**src/rtl/button_event.sv**
```systemverilog
// Turns the clean debounced button level into single-cycle UI events
// (press, release, short click, long press, auto-repeat) plus a held level and press counter.
module button_event #(
  parameter int unsigned LONG_CYCLES   = 1000,
  parameter int unsigned REPEAT_CYCLES = 200,
  parameter int unsigned CNT_W         = 16
) (
  input  logic       clk,
  input  logic       rst_n,
  input  logic       db,
  output logic       press_p,
  output logic       rel_p,
  output logic       short_p,
  output logic       long_p,
  output logic       rpt_p,
  output logic       held,
  output logic [7:0] press_cnt,
  output logic [1:0] dbg_state
);

  typedef enum logic [1:0] {
    ST_IDLE    = 2'd0,
    ST_PRESSED = 2'd1,
    ST_LONG    = 2'd2
  } state_e;

  localparam longint unsigned CNT_MAX = (64'd1 << CNT_W) - 64'd1;
  localparam logic [CNT_W-1:0] LONG_TC = CNT_W'(LONG_CYCLES - 1);
  localparam logic [CNT_W-1:0] RPT_TC  = CNT_W'(REPEAT_CYCLES - 1);

  if (LONG_CYCLES < 2 || longint'(LONG_CYCLES) > CNT_MAX) begin : g_bad_long
    $error("button_event: LONG_CYCLES out of range");
  end
  if (REPEAT_CYCLES < 1 || longint'(REPEAT_CYCLES) > CNT_MAX) begin : g_bad_rpt
    $error("button_event: REPEAT_CYCLES out of range");
  end

  state_e           state_q, state_d;
  logic [CNT_W-1:0] cnt_q, cnt_d;
  logic [7:0]       press_cnt_q, press_cnt_d;
  logic             press_p_q, press_p_d;
  logic             rel_p_q, rel_p_d;
  logic             short_p_q, short_p_d;
  logic             long_p_q, long_p_d;
  logic             rpt_p_q, rpt_p_d;
  logic             held_q, held_d;

  // Release is checked before the terminal count so it wins on a coincident edge.
  always_comb begin
    state_d     = state_q;
    cnt_d       = cnt_q;
    press_cnt_d = press_cnt_q;
    press_p_d   = 1'b0;
    rel_p_d     = 1'b0;
    short_p_d   = 1'b0;
    long_p_d    = 1'b0;
    rpt_p_d     = 1'b0;
    unique case (state_q)
      ST_IDLE: begin
        if (db) begin
          state_d     = ST_PRESSED;
          cnt_d       = '0;
          press_p_d   = 1'b1;
          press_cnt_d = press_cnt_q + 8'd1;
        end
      end
      ST_PRESSED: begin
        if (!db) begin
          state_d   = ST_IDLE;
          rel_p_d   = 1'b1;
          short_p_d = 1'b1;
        end else if (cnt_q == LONG_TC) begin
          state_d  = ST_LONG;
          cnt_d    = '0;
          long_p_d = 1'b1;
        end else begin
          cnt_d = cnt_q + 1'b1;
        end
      end
      ST_LONG: begin
        if (!db) begin
          state_d = ST_IDLE;
          rel_p_d = 1'b1;
        end else if (cnt_q == RPT_TC) begin
          cnt_d   = '0;
          rpt_p_d = 1'b1;
        end else begin
          cnt_d = cnt_q + 1'b1;
        end
      end
      default: begin
        state_d = ST_IDLE;
        cnt_d   = '0;
      end
    endcase
    held_d = (state_d != ST_IDLE);
  end

  always_ff @(posedge clk) begin
    if (!rst_n) begin
      state_q     <= ST_IDLE;
      cnt_q       <= '0;
      press_cnt_q <= '0;
      press_p_q   <= 1'b0;
      rel_p_q     <= 1'b0;
      short_p_q   <= 1'b0;
      long_p_q    <= 1'b0;
      rpt_p_q     <= 1'b0;
      held_q      <= 1'b0;
    end else begin
      state_q     <= state_d;
      cnt_q       <= cnt_d;
      press_cnt_q <= press_cnt_d;
      press_p_q   <= press_p_d;
      rel_p_q     <= rel_p_d;
      short_p_q   <= short_p_d;
      long_p_q    <= long_p_d;
      rpt_p_q     <= rpt_p_d;
      held_q      <= held_d;
    end
  end

  assign press_p   = press_p_q;
  assign rel_p     = rel_p_q;
  assign short_p   = short_p_q;
  assign long_p    = long_p_q;
  assign rpt_p     = rpt_p_q;
  assign held      = held_q;
  assign press_cnt = press_cnt_q;
  assign dbg_state = state_q;

endmodule

```
**config.mk**
```make
export PLATFORM = ihp-sg13g2
export DESIGN_NAME = button_event
export DESIGN_NICKNAME = d
export VERILOG_FILES = /design/src/rtl/button_event.sv
export SDC_FILE = /design/constraint.sdc
export NUM_CORES = 1
export LEC_CHECK = 0
export BUFFER_PORTS_ARGS = -buffer_cell sg13g2_buf_2
export CAP_MARGIN = 5
export CORE_UTILIZATION = 61
export CTS_CLUSTER_SIZE = 4
export DETAILED_ROUTE_END_ITERATION = 12
export PLACE_DENSITY = 0.95
export REMOVE_ABC_BUFFERS = 1
export SYNTH_ARGS = -nofsm -noshare
export SYNTH_HDL_FRONTEND = slang
export SYNTH_SLANG_ARGS = --single-unit
```
**constraint.sdc**
```tcl
create_clock -name clk -period 2 [get_ports clk]
set_input_delay 0.2 -clock clk [delete_from_list [all_inputs] [get_ports clk]]
set_output_delay 0.2 -clock clk [all_outputs]
set_load 0.01 [all_outputs]
```
==> impl_metrics.py, run 1 <==
metrics = {
    "status": {
        "status": "completed",
    },
    "timing": {
        "slew_headroom_pct": 85.8,
        "final_hold_viol_count": 0,
        "post-route-min-period_ns": 1.42,
        "fin_crit_sh_pct": 71.2,
        "skew_ns": 0.00479,
        "max_freq_mhz": 703,
        "worst_pin_slew_ns": 0.357,
        "slew_viol_final": 0,
        "setup_ws_ns": 0.577,
        "setup_viol": 0,
        "setup_tns_ns": 0,
        "drv_fanout": 0,
        "rsz0062_at_grt": "no",
    },
    "grt": {
        "grt_max_degree": 9,
        "gr-total-overflow": 0,
        "track_usage_pct": 6.59,
        "grt_pass1_wl_um": 7470,
        "antenna_found_initial": 0,
        "grt_pass1_vias": 1271,
    },
    "finish": {
        "fin_nets": 223,
        "n_antenna_cell": 0,
        "area_growth_pct": 15.6,
        "drive_gt1_share_pct": 14.7,
    },
    "placed_design": {
        "portBuffers": 18,
        "dp_hpwl_um": 3510,
        "detailedPlace.worstSlack_ns": 0.672,
        "gp_congestion": 0.436,
    },
    "setup_path": {
        "crit_end": "cnt_q[9]",
        "cp-start-kind": "register",
        "arrival_ns": 1.55,
        "endpoint_kind": "register",
        "reg2reg_setup_slack_ns": 0.58,
        "crit_required_ns": 2.12,
        "rr_worst_depth": 6,
        "startpoint": "dbg_state[0]",
        "worst_r2r_startpoint": "dbg_state[0]",
        "criticalPathCategory": "register to register",
        "crit_path_max_fanout": 8,
        "r2r-end": "cnt_q[9]",
    },
    "detailed_routing": {
        "wl_metal2_um": 2400,
        "route.detailed.drc": 0,
        "num_vias": 1245,
        "wl_metal3_um": 1730,
        "wl_per_cell_um": 20.4,
        "dr.pass1.iters": 4,
        "metal4WireLength_um": 301,
        "drtIter0Drc": 147,
        "ant_nets": 0,
        "wl_um": 4440,
        "via_per_inst": 5.71,
    },
    "clocking": {
        "cts_setup_buffers": 0,
        "cts_inserted_buffers": 9,
        "root_buffer": "buf_2",
        "ctsResizeCount": 0,
        "clkLatencyLatePin_ns": 0.24,
        "clk_path_buf_depth": 2,
        "hold_buffers": 0,
        "htreeDepth": 3,
        "path_clk_slew_ns": 0.05,
        "clock-sinks": 32,
        "cts_tree": "built",
    },
    "synth": {
        "synthTopCellsByArea": "dfrbpq_1 55%, nor2_1 6.1%, xor2_1 5.6%, xnor2_1 5.1%, nand2_1 3.6%",
        "ys.flop_type": "dfrbpq_1",
        "synth.avg_cell_area_sq_um": 17.7,
        "synth_cell_types": 29,
        "yosysTopAreaCell": "dfrbpq_1",
        "synth_seq_cells": 32,
        "yosysSeqAreaShare_pct": 54.9,
        "syn_inst": 161,
        "syn_area_sq_um": 2860,
        "synth_top_area_share_pct": 54.9,
        "ys_warn_count": 1,
    },
    "hold_path": {
        "min_path_cells": 2,
        "hold_path.class": "input pin to register",
    },
    "floorplanning": {
        "die_x_um": 103,
        "core_sq_um": 4380,
        "io_pins": 19,
        "nWellTaps": 0,
        "die_h_um": 103,
        "row_count": 17,
        "start_util_pct": 65.2,
        "dieArea_sq_um": 10700,
    },
    "pwr": {
        "leakage_nw": 85.2,
        "peakVddDrop_mv": 3.80,
        "power_density_nw_per_um2": 344,
    },
    "flow_run": {
        "drv_cap": 0,
    },
}
-- worst min path at each step --
stage,startpoint,to,slack [ns]
after floorplan,rst_n,press_cnt[7],0.29
after global placement,dbg_state[0],press_p,0.29
after detailed placement,dbg_state[0],press_p,0.32
after CTS,rst_n,press_cnt[7],0.17
after global routing,rst_n,press_cnt[7],0.14
final,rst_n,press_cnt[7],0.17
-- power breakdown --
group / internal (W) / switching, W
clock: 0.0000877 / 0.000130
combinational: 0.0000129 / 0.0000288
sequential: 0.000872 / 0.00000482
-- per-layer routing --
metal | part of all wire, % | GRT usage, %
Metal5 | 0 | 0
Metal3 | 39 | 8.76
Metal2 | 54 | 18.6
Metal4 | 6.8 | 0.410
-- sequential cells by signal, indices dropped and copies added, names as in the netlist --
signal / cells
rel_p: 1
cnt_q: 16
long_p: 1
short_p: 1
dbg_state: 2
rpt_p: 1
press_p: 1
held: 1
press_cnt: 8
-- through the flow --
stage          hold WS [ns]  instance area (sq um)  utilization, %  total power, W  cells
2_1_floorplan         0.287                   3030               -        0.000914    188
3_3_place_gp          0.294                   3220            73.5        0.000927    209
3_5_place_dp          0.321                   3220            73.5        0.000930    209
4_1_cts               0.166                   3300            75.4         0.00114    218
5_1_grt               0.138                   3300            75.4         0.00118    218
6_report              0.165                   3300            75.4         0.00114    218
-- area by class of cell --
type,count,area (sq um)
clock buffers,9,81.6
fillers,185,1080
inverters,6,32.7
multi-input cells,118,1200
flip-flops and latches,32,1570
tie cells,32,232
repair buffers,21,185
-- worst max-delay path: stages, from the launching register on --
cell and delay [ns]:
dfrbpq_1 0.24, buf_1 0.18, a21o_2 0.17, nand4_1 0.33, nor2_1 0.16, xnor2_1 0.12
and2_1 0.10
-- cells in the mapped netlist, drive strengths merged, types with 2 or more instances --
library cell and number:
a21o 2, a21oi 8, and2 5, and3 2
buf 4, dfrbpq 32, inv 6, nand2 14
nand2b 5, nand3 7, nand4 6, nor2 24
nor2b 3, nor3 8, nor4 5, o21ai 2
or2 3, xnor2 10, xor2 11
-- cell usage in the layout, fill, tap and decap left out, drive strengths merged, types with 2 or more instances in the layout --
cell type and count:
dfrbpq 32, tiehi 32, buf 30, nor2 24, nand2 14, xor2 11, xnor2 10, a21oi 8
nor3 8, nand3 7, inv 6, nand4 6, nand2b 5, and2 5, nor4 5, nor2b 3
or2 3, and3 2, o21ai 2, a21o 2
-- logic make-up (layout without fill, tap and decap cells) --
| kind of cell | after synthesis | after routing | share of synthesized area (%) |
|---|---|---|---|
| and+or+nand+nor | 83 | 83 | 26.1 |
| buffers and inverters | 10 | 36 | 2.80 |
| muxes | 1 | 1 | 0.635 |
| DFF | 32 | 32 | 54.9 |
| xor gates and xnor gates | 21 | 21 | 10.7 |
| other | 1 | 32 | 0.254 |
| AOI/OAI and AO/OA | 13 | 13 | 4.64 |
(Power assumes the default switching activity.)
==> run 2, diff against run 1 <==
--- a/config.mk
+++ b/config.mk
@@ -7,10 +7,10 @@
 export LEC_CHECK = 0
 export BUFFER_PORTS_ARGS = -buffer_cell sg13g2_buf_2
 export CAP_MARGIN = 5
-export CORE_UTILIZATION = 61
+export CORE_UTILIZATION = 57
 export CTS_CLUSTER_SIZE = 4
 export DETAILED_ROUTE_END_ITERATION = 12
-export PLACE_DENSITY = 0.95
+export PLACE_DENSITY = 0.91
 export REMOVE_ABC_BUFFERS = 1
 export SYNTH_ARGS = -nofsm -noshare
 export SYNTH_HDL_FRONTEND = slang
==> constraint.sdc (replaced) <==
create_clock -name clk -period 1.4 [get_ports clk]
set_input_delay 0.14 -clock clk [delete_from_list [all_inputs] [get_ports clk]]
set_output_delay 0.14 -clock clk [all_outputs]
set_load 0.01 [all_outputs]
==> run 2 against run 1 <==
Compared with the run above: count of clock-buffer cells in the layout unchanged; power rose by 54%; maximum frequency up 13%; register-to-register slack got worse by 0.44 ns; combinational power up 47%; die area is 4.6% higher; clock skew shrank 0.0015 ns; hold slack got worse by 0.040 ns; wire length shrank 0.61%; worst setup slack lost 0.44 ns; global-route usage decreased by 0.37 points; sequential share of layout area decreased by 1.2 points.
==> impl_metrics.py, run 2 (synthesized netlist as in run 1, its figures left out) <==
metrics = {
    "finish": {
        "n_antenna_cell": 0,
        "stdcell_count": 223,
        "fin_nets": 228,
        "fillers": 214,
        "top_register": "cnt_q",
        "largest_register_ffs": 16,
        "area_growth_pct": 18.6,
        "drive_gt1_share_pct": 14.3,
        "multiInputGateArea_sq_um": 1200,
        "seq_area_sq_um": 1570,
        "layout_common_cells": "32 x dfrbpq_1, 32 x tiehi, 24 x nor2_1",
        "fin_util_pct": 71.0,
    },
    "clocking": {
        "cts_inserted_buffers": 9,
        "path_clk_slew_ns": 0.04,
        "root_buffer": "buf_4",
        "ctsResizeCount": 0,
        "cts_tree": "built",
        "clock-sinks": 32,
        "htreeDepth": 3,
        "clk_path_buf_depth": 2,
        "cts_setup_buffers": 0,
        "hold_buffers": 0,
        "clkLatencyLatePin_ns": 0.22,
    },
    "hold_path": {
        "hold_path.class": "input pin to register",
    },
    "setup_path": {
        "endpoint_kind": "register",
        "arrival_ns": 1.35,
        "criticalPathCategory": "register to register",
        "cp-start-kind": "register",
        "crit_path_max_fanout": 4,
        "crit_required_ns": 1.49,
    },
    "timing": {
        "post-route-min-period_ns": 1.26,
        "setup_ws_ns": 0.139,
        "fin_crit_sh_pct": 90.1,
        "worst_pin_slew_ns": 0.345,
        "max_freq_mhz": 793,
        "setup_tns_ns": 0,
        "rsz0062_at_grt": "no",
        "slew_viol_final": 0,
        "slew_headroom_pct": 86.2,
        "setup_viol": 0,
        "drv_fanout": 0,
        "skew_ns": 0.00327,
        "final_hold_viol_count": 0,
    },
    "detailed_routing": {
        "wl_metal3_um": 1790,
        "wl_per_cell_um": 19.8,
        "ant_nets": 0,
        "dr.pass1.iters": 4,
        "wl_um": 4410,
        "num_vias": 1199,
        "metal4WireLength_um": 155,
        "drtIter0Drc": 94,
        "via_per_inst": 5.38,
        "wl_metal2_um": 2470,
        "route.detailed.drc": 0,
    },
    "floorplanning": {
        "nWellTaps": 0,
        "io_pins": 19,
        "core_sq_um": 4770,
        "start_util_pct": 59.9,
        "row_count": 18,
        "die_h_um": 106,
        "die_x_um": 106,
        "dieArea_sq_um": 11200,
    },
    "placed_design": {
        "post-place-cells": 214,
        "detailedPlace.worstSlack_ns": 0.169,
        "portBuffers": 18,
        "dp_hpwl_um": 3430,
        "gp_congestion": 0.436,
    },
    "grt": {
        "antenna_found_initial": 0,
        "grt_pass1_vias": 1240,
        "track_usage_pct": 6.22,
        "grt_pass1_wl_um": 7440,
        "grt_max_degree": 9,
        "gr-total-overflow": 0,
    },
    "status": {
        "status": "completed",
    },
    "flow_run": {
        "drv_cap": 0,
    },
    "pwr": {
        "leakage_nw": 103,
        "power_density_nw_per_um2": 517,
        "peakVddDrop_mv": 3.76,
    },
}
run 2: cell count changes in the layout (fill, tap and decap cells not counted), sizes merged:
| cell | previous run | this run |
|---|---|---|
| buf | 30 | 35 |
run 2: power breakdown:
part | internal [W] | switching [W]
Sequential | 0.00125 | 0.00000670
Combinational | 0.0000197 | 0.0000416
Clock | 0.000234 | 0.000197
run 2: final timing paths:
kind	start	endpoint	slack, ns	cells past startpoint
worst max register to register	cnt_q[7]	cnt_q[6]	0.14	5
worst min-delay path	rst_n	press_cnt[7]	0.13	2
worst max-delay path	cnt_q[7]	cnt_q[6]	0.14	5
worst min register to register	dbg_state[0]	press_p	0.32	1
run 2: worst max-delay path: stages (launching register included):
cell      delay [ns]
dfrbpq_1        0.22
nand4_1         0.22
or2_2           0.22
or2_1           0.12
a221oi_1        0.25
nor3_1          0.10
run 2: per-layer routing:
metal	part of all wire (%)	track usage (%)
Metal5	0	0
Metal2	56	16.2
Metal3	40	9.17
Metal4	3.5	0.440
run 2: final cells by class:
cell class	instances	area share, %
sequential	32	46.3
multi-input combinational	118	35.5
timing repair buffer	26	6.54
inverter	6	0.965
tie	32	6.86
clock buffer	9	3.86
run 2: metrics by stage:
step | instance area, sq um | hold slack (ns) | power (W)
2_1_floorplan | 3030 | 0.227 | 0.00131
3_3_place_gp | 3260 | 0.299 | 0.00133
3_5_place_dp | 3260 | 0.300 | 0.00133
4_1_cts | 3390 | 0.115 | 0.00176
5_1_grt | 3390 | 0.108 | 0.00181
6_report | 3390 | 0.125 | 0.00175
==> run 3, diff against run 2 <==
--- a/config.mk
+++ b/config.mk
@@ -5,6 +5,7 @@
 export SDC_FILE = /design/constraint.sdc
 export NUM_CORES = 1
 export LEC_CHECK = 0
+export ABC_AREA = 1
 export BUFFER_PORTS_ARGS = -buffer_cell sg13g2_buf_2
 export CAP_MARGIN = 5
 export CORE_UTILIZATION = 57
==> run 3 against run 2 <==
Compared with the run above: wire length is 3.3% higher; core utilization grew 0.47 points; non-clock buffer count fell by 6; synthesized cell count up 23%; sequential share of layout area shrank 0.92 points; area after synthesis is 2.5% higher; global-route usage increased by 0.078 points; die area increased by 1.7%; critical path depth increased by 4.
==> impl_metrics.py, run 3 <==
metrics = {
    "synth": {
        "synth.avg_cell_area_sq_um": 14.8,
        "yosysTopAreaCell": "dfrbpq_1",
        "syn_area_sq_um": 2930,
        "synth_top_area_share_pct": 53.5,
        "synthTopCellsByCount": "37 x nor2_1, 33 x nand2_1, 32 x dfrbpq_1",
        "syn_inst": 198,
        "synth_cell_types": 24,
        "yosysMostFrequentCell": "nor2_1",
        "synth_seq_cells": 32,
        "synthTopCellsByArea": "dfrbpq_1 54%, nor2_1 9.2%, nand2_1 8.2%, nor3_1 5.0%, inv_1 4.8%",
        "ys.flop_type": "dfrbpq_1",
        "yosysSeqAreaShare_pct": 53.5,
        "ys_warn_count": 1,
    },
    "floorplanning": {
        "nWellTaps": 0,
        "io_pins": 19,
        "core_sq_um": 4830,
        "dieArea_sq_um": 11400,
        "die_x_um": 107,
        "start_util_pct": 60.6,
        "row_count": 18,
        "die_h_um": 107,
    },
    "pwr": {
        "net-switching-power_w": 0.000257,
        "p_int_w": 0.00151,
        "p_comb_share_pct": 4.1,
        "seq_power_share_pct": 71.3,
        "power_density_nw_per_um2": 512,
        "leakage_nw": 100,
        "peakVddDrop_mv": 5.92,
        "clock_power_share_pct": 24.7,
        "p_sw_share_pct": 14.5,
    },
    "detailed_routing": {
        "ant_nets": 0,
        "highest_layer": "Metal4",
        "wl_um": 4560,
        "via_per_inst": 5.16,
        "dr.pass1.iters": 4,
        "metal4WireLength_um": 102,
        "wl_metal2_um": 2520,
        "wl_per_cell_um": 17.7,
        "drtIter0Drc": 98,
        "num_vias": 1325,
        "route.detailed.drc": 0,
        "wl_metal3_um": 1940,
    },
    "hold_path": {
        "hold_path.class": "input pin to register",
        "min-delay-start": "db",
    },
    "placed_design": {
        "dp_hpwl_um": 3560,
        "detailedPlace.worstSlack_ns": 0.237,
        "post-place-cells": 248,
        "gp_congestion": 0.436,
        "portBuffers": 18,
    },
    "finish": {
        "layout_commonest_cell": "nor2_1",
        "n_antenna_cell": 0,
        "layout_common_cells": "37 x nor2_1, 33 x nand2_1, 32 x dfrbpq_1, 32 x tiehi, 26 x inv_1",
        "drive_gt1_share_pct": 16.3,
        "area_growth_pct": 18.0,
        "stdcell_count": 257,
        "top_register": "cnt_q",
        "largest_register_ffs": 16,
        "fin_nets": 262,
    },
    "clocking": {
        "ctsResizeCount": 0,
        "root_buffer": "buf_4",
        "path_clk_slew_ns": 0.03,
        "clk_path_buf_depth": 2,
        "cts_tree": "built",
        "clkLatencyLatePin_ns": 0.22,
        "cts_inserted_buffers": 9,
        "clock-sinks": 32,
        "hold_buffers": 0,
        "htreeDepth": 3,
        "cts_setup_buffers": 0,
    },
    "status": {
        "status": "completed",
    },
    "timing": {
        "max_freq_mhz": 865,
        "setup_tns_ns": 0,
        "setup_ws_ns": 0.244,
        "post-route-min-period_ns": 1.16,
        "drv_fanout": 0,
        "slew_headroom_pct": 86.5,
        "setup_viol": 0,
        "final_hold_viol_count": 0,
        "rsz0062_at_grt": "no",
        "slew_viol_final": 0,
        "fin_crit_sh_pct": 82.6,
        "skew_ns": 0.00768,
        "worst_pin_slew_ns": 0.338,
    },
    "flow_run": {
        "drv_cap": 0,
    },
    "grt": {
        "grt_pass1_wl_um": 7690,
        "antenna_found_initial": 0,
        "grt_pass1_vias": 1360,
        "grt_max_degree": 9,
        "gr-total-overflow": 0,
        "track_usage_pct": 6.30,
    },
    "setup_path": {
        "crit_required_ns": 1.48,
        "worst_r2r_startpoint": "dbg_state[0]",
        "startpoint": "dbg_state[0]",
        "crit_path_max_fanout": 6,
        "reg2reg_setup_slack_ns": 0.24,
        "arrival_ns": 1.23,
        "cp-start-kind": "register",
        "endpoint_kind": "register",
        "criticalPathCategory": "register to register",
    },
}
==> run 3: path summary, 6_finish.rpt <==
kind,endpoint,cells past startpoint
worst min-delay path,short_p,2
worst max-delay path,press_cnt[4],9
worst max register to register,press_cnt[4],9
worst min register to register,cnt_q[4],2
==> run 3: kinds of logic after synthesis <==
family                    count (synthesis)  synth area share (%)
AOI/OAI and AO/OA                        12                  3.72
and+or+nand+nor                         120                  34.8
buffers and inverters                    29                  5.70
xor gates and xnor gates                  4                  1.98
DFF                                      32                  53.5
other                                     1                 0.248
==> run 3: final cells by class <==
type / instances / area, sq um
clock buffers: 9 / 131
fillers: 236 / 1380
inverters: 28 / 160
multi-input cells: 136 / 1190
flip-flops and latches: 32 / 1570
tie cells: 32 / 232
repair buffers: 20 / 178
==> run 3: metrics by stage <==
stage	total power (W)	cell area [sq um]	utilization, %	hold slack, ns
3_3_place_gp	0.00134	3320	68.8	0.304
4_1_cts	0.00178	3450	71.5	0.0768
5_1_grt	0.00183	3450	71.5	0.0757
6_report	0.00177	3450	71.5	0.0864
3_5_place_dp	0.00134	3320	68.8	0.305
2_1_floorplan	0.00132	3150	-	0.199
==> run 3: per-layer routing <==
layer	track usage, %	vias to the layer above
Metal3	9.62	19
Metal2	16.4	564
Metal5	0	-
Metal4	0	0
Metal1	-	742
==> run 3: power by group through the flow <==
stage / Clock (W) / Sequential [W] / Combinational (W)
2_1_floorplan: 0 / 0.00127 / 0.0000435
3_3_place_gp: 0 / 0.00127 / 0.0000683
6_report: 0.000436 / 0.00126 / 0.0000718
5_1_grt: 0.000486 / 0.00126 / 0.0000816
3_5_place_dp: 0 / 0.00127 / 0.0000703
4_1_cts: 0.000449 / 0.00126 / 0.0000706
==> run 3: critical path: stages (launching register included) <==
cell and delay, ns:
dfrbpq_1 0.22, nor3_2 0.21, inv_2 0.09, nor2b_2 0.09, nand2_2 0.07, nor2b_2 0.08, nand2_2 0.08, inv_1 0.07
nor2_1 0.04, nor3_1 0.08
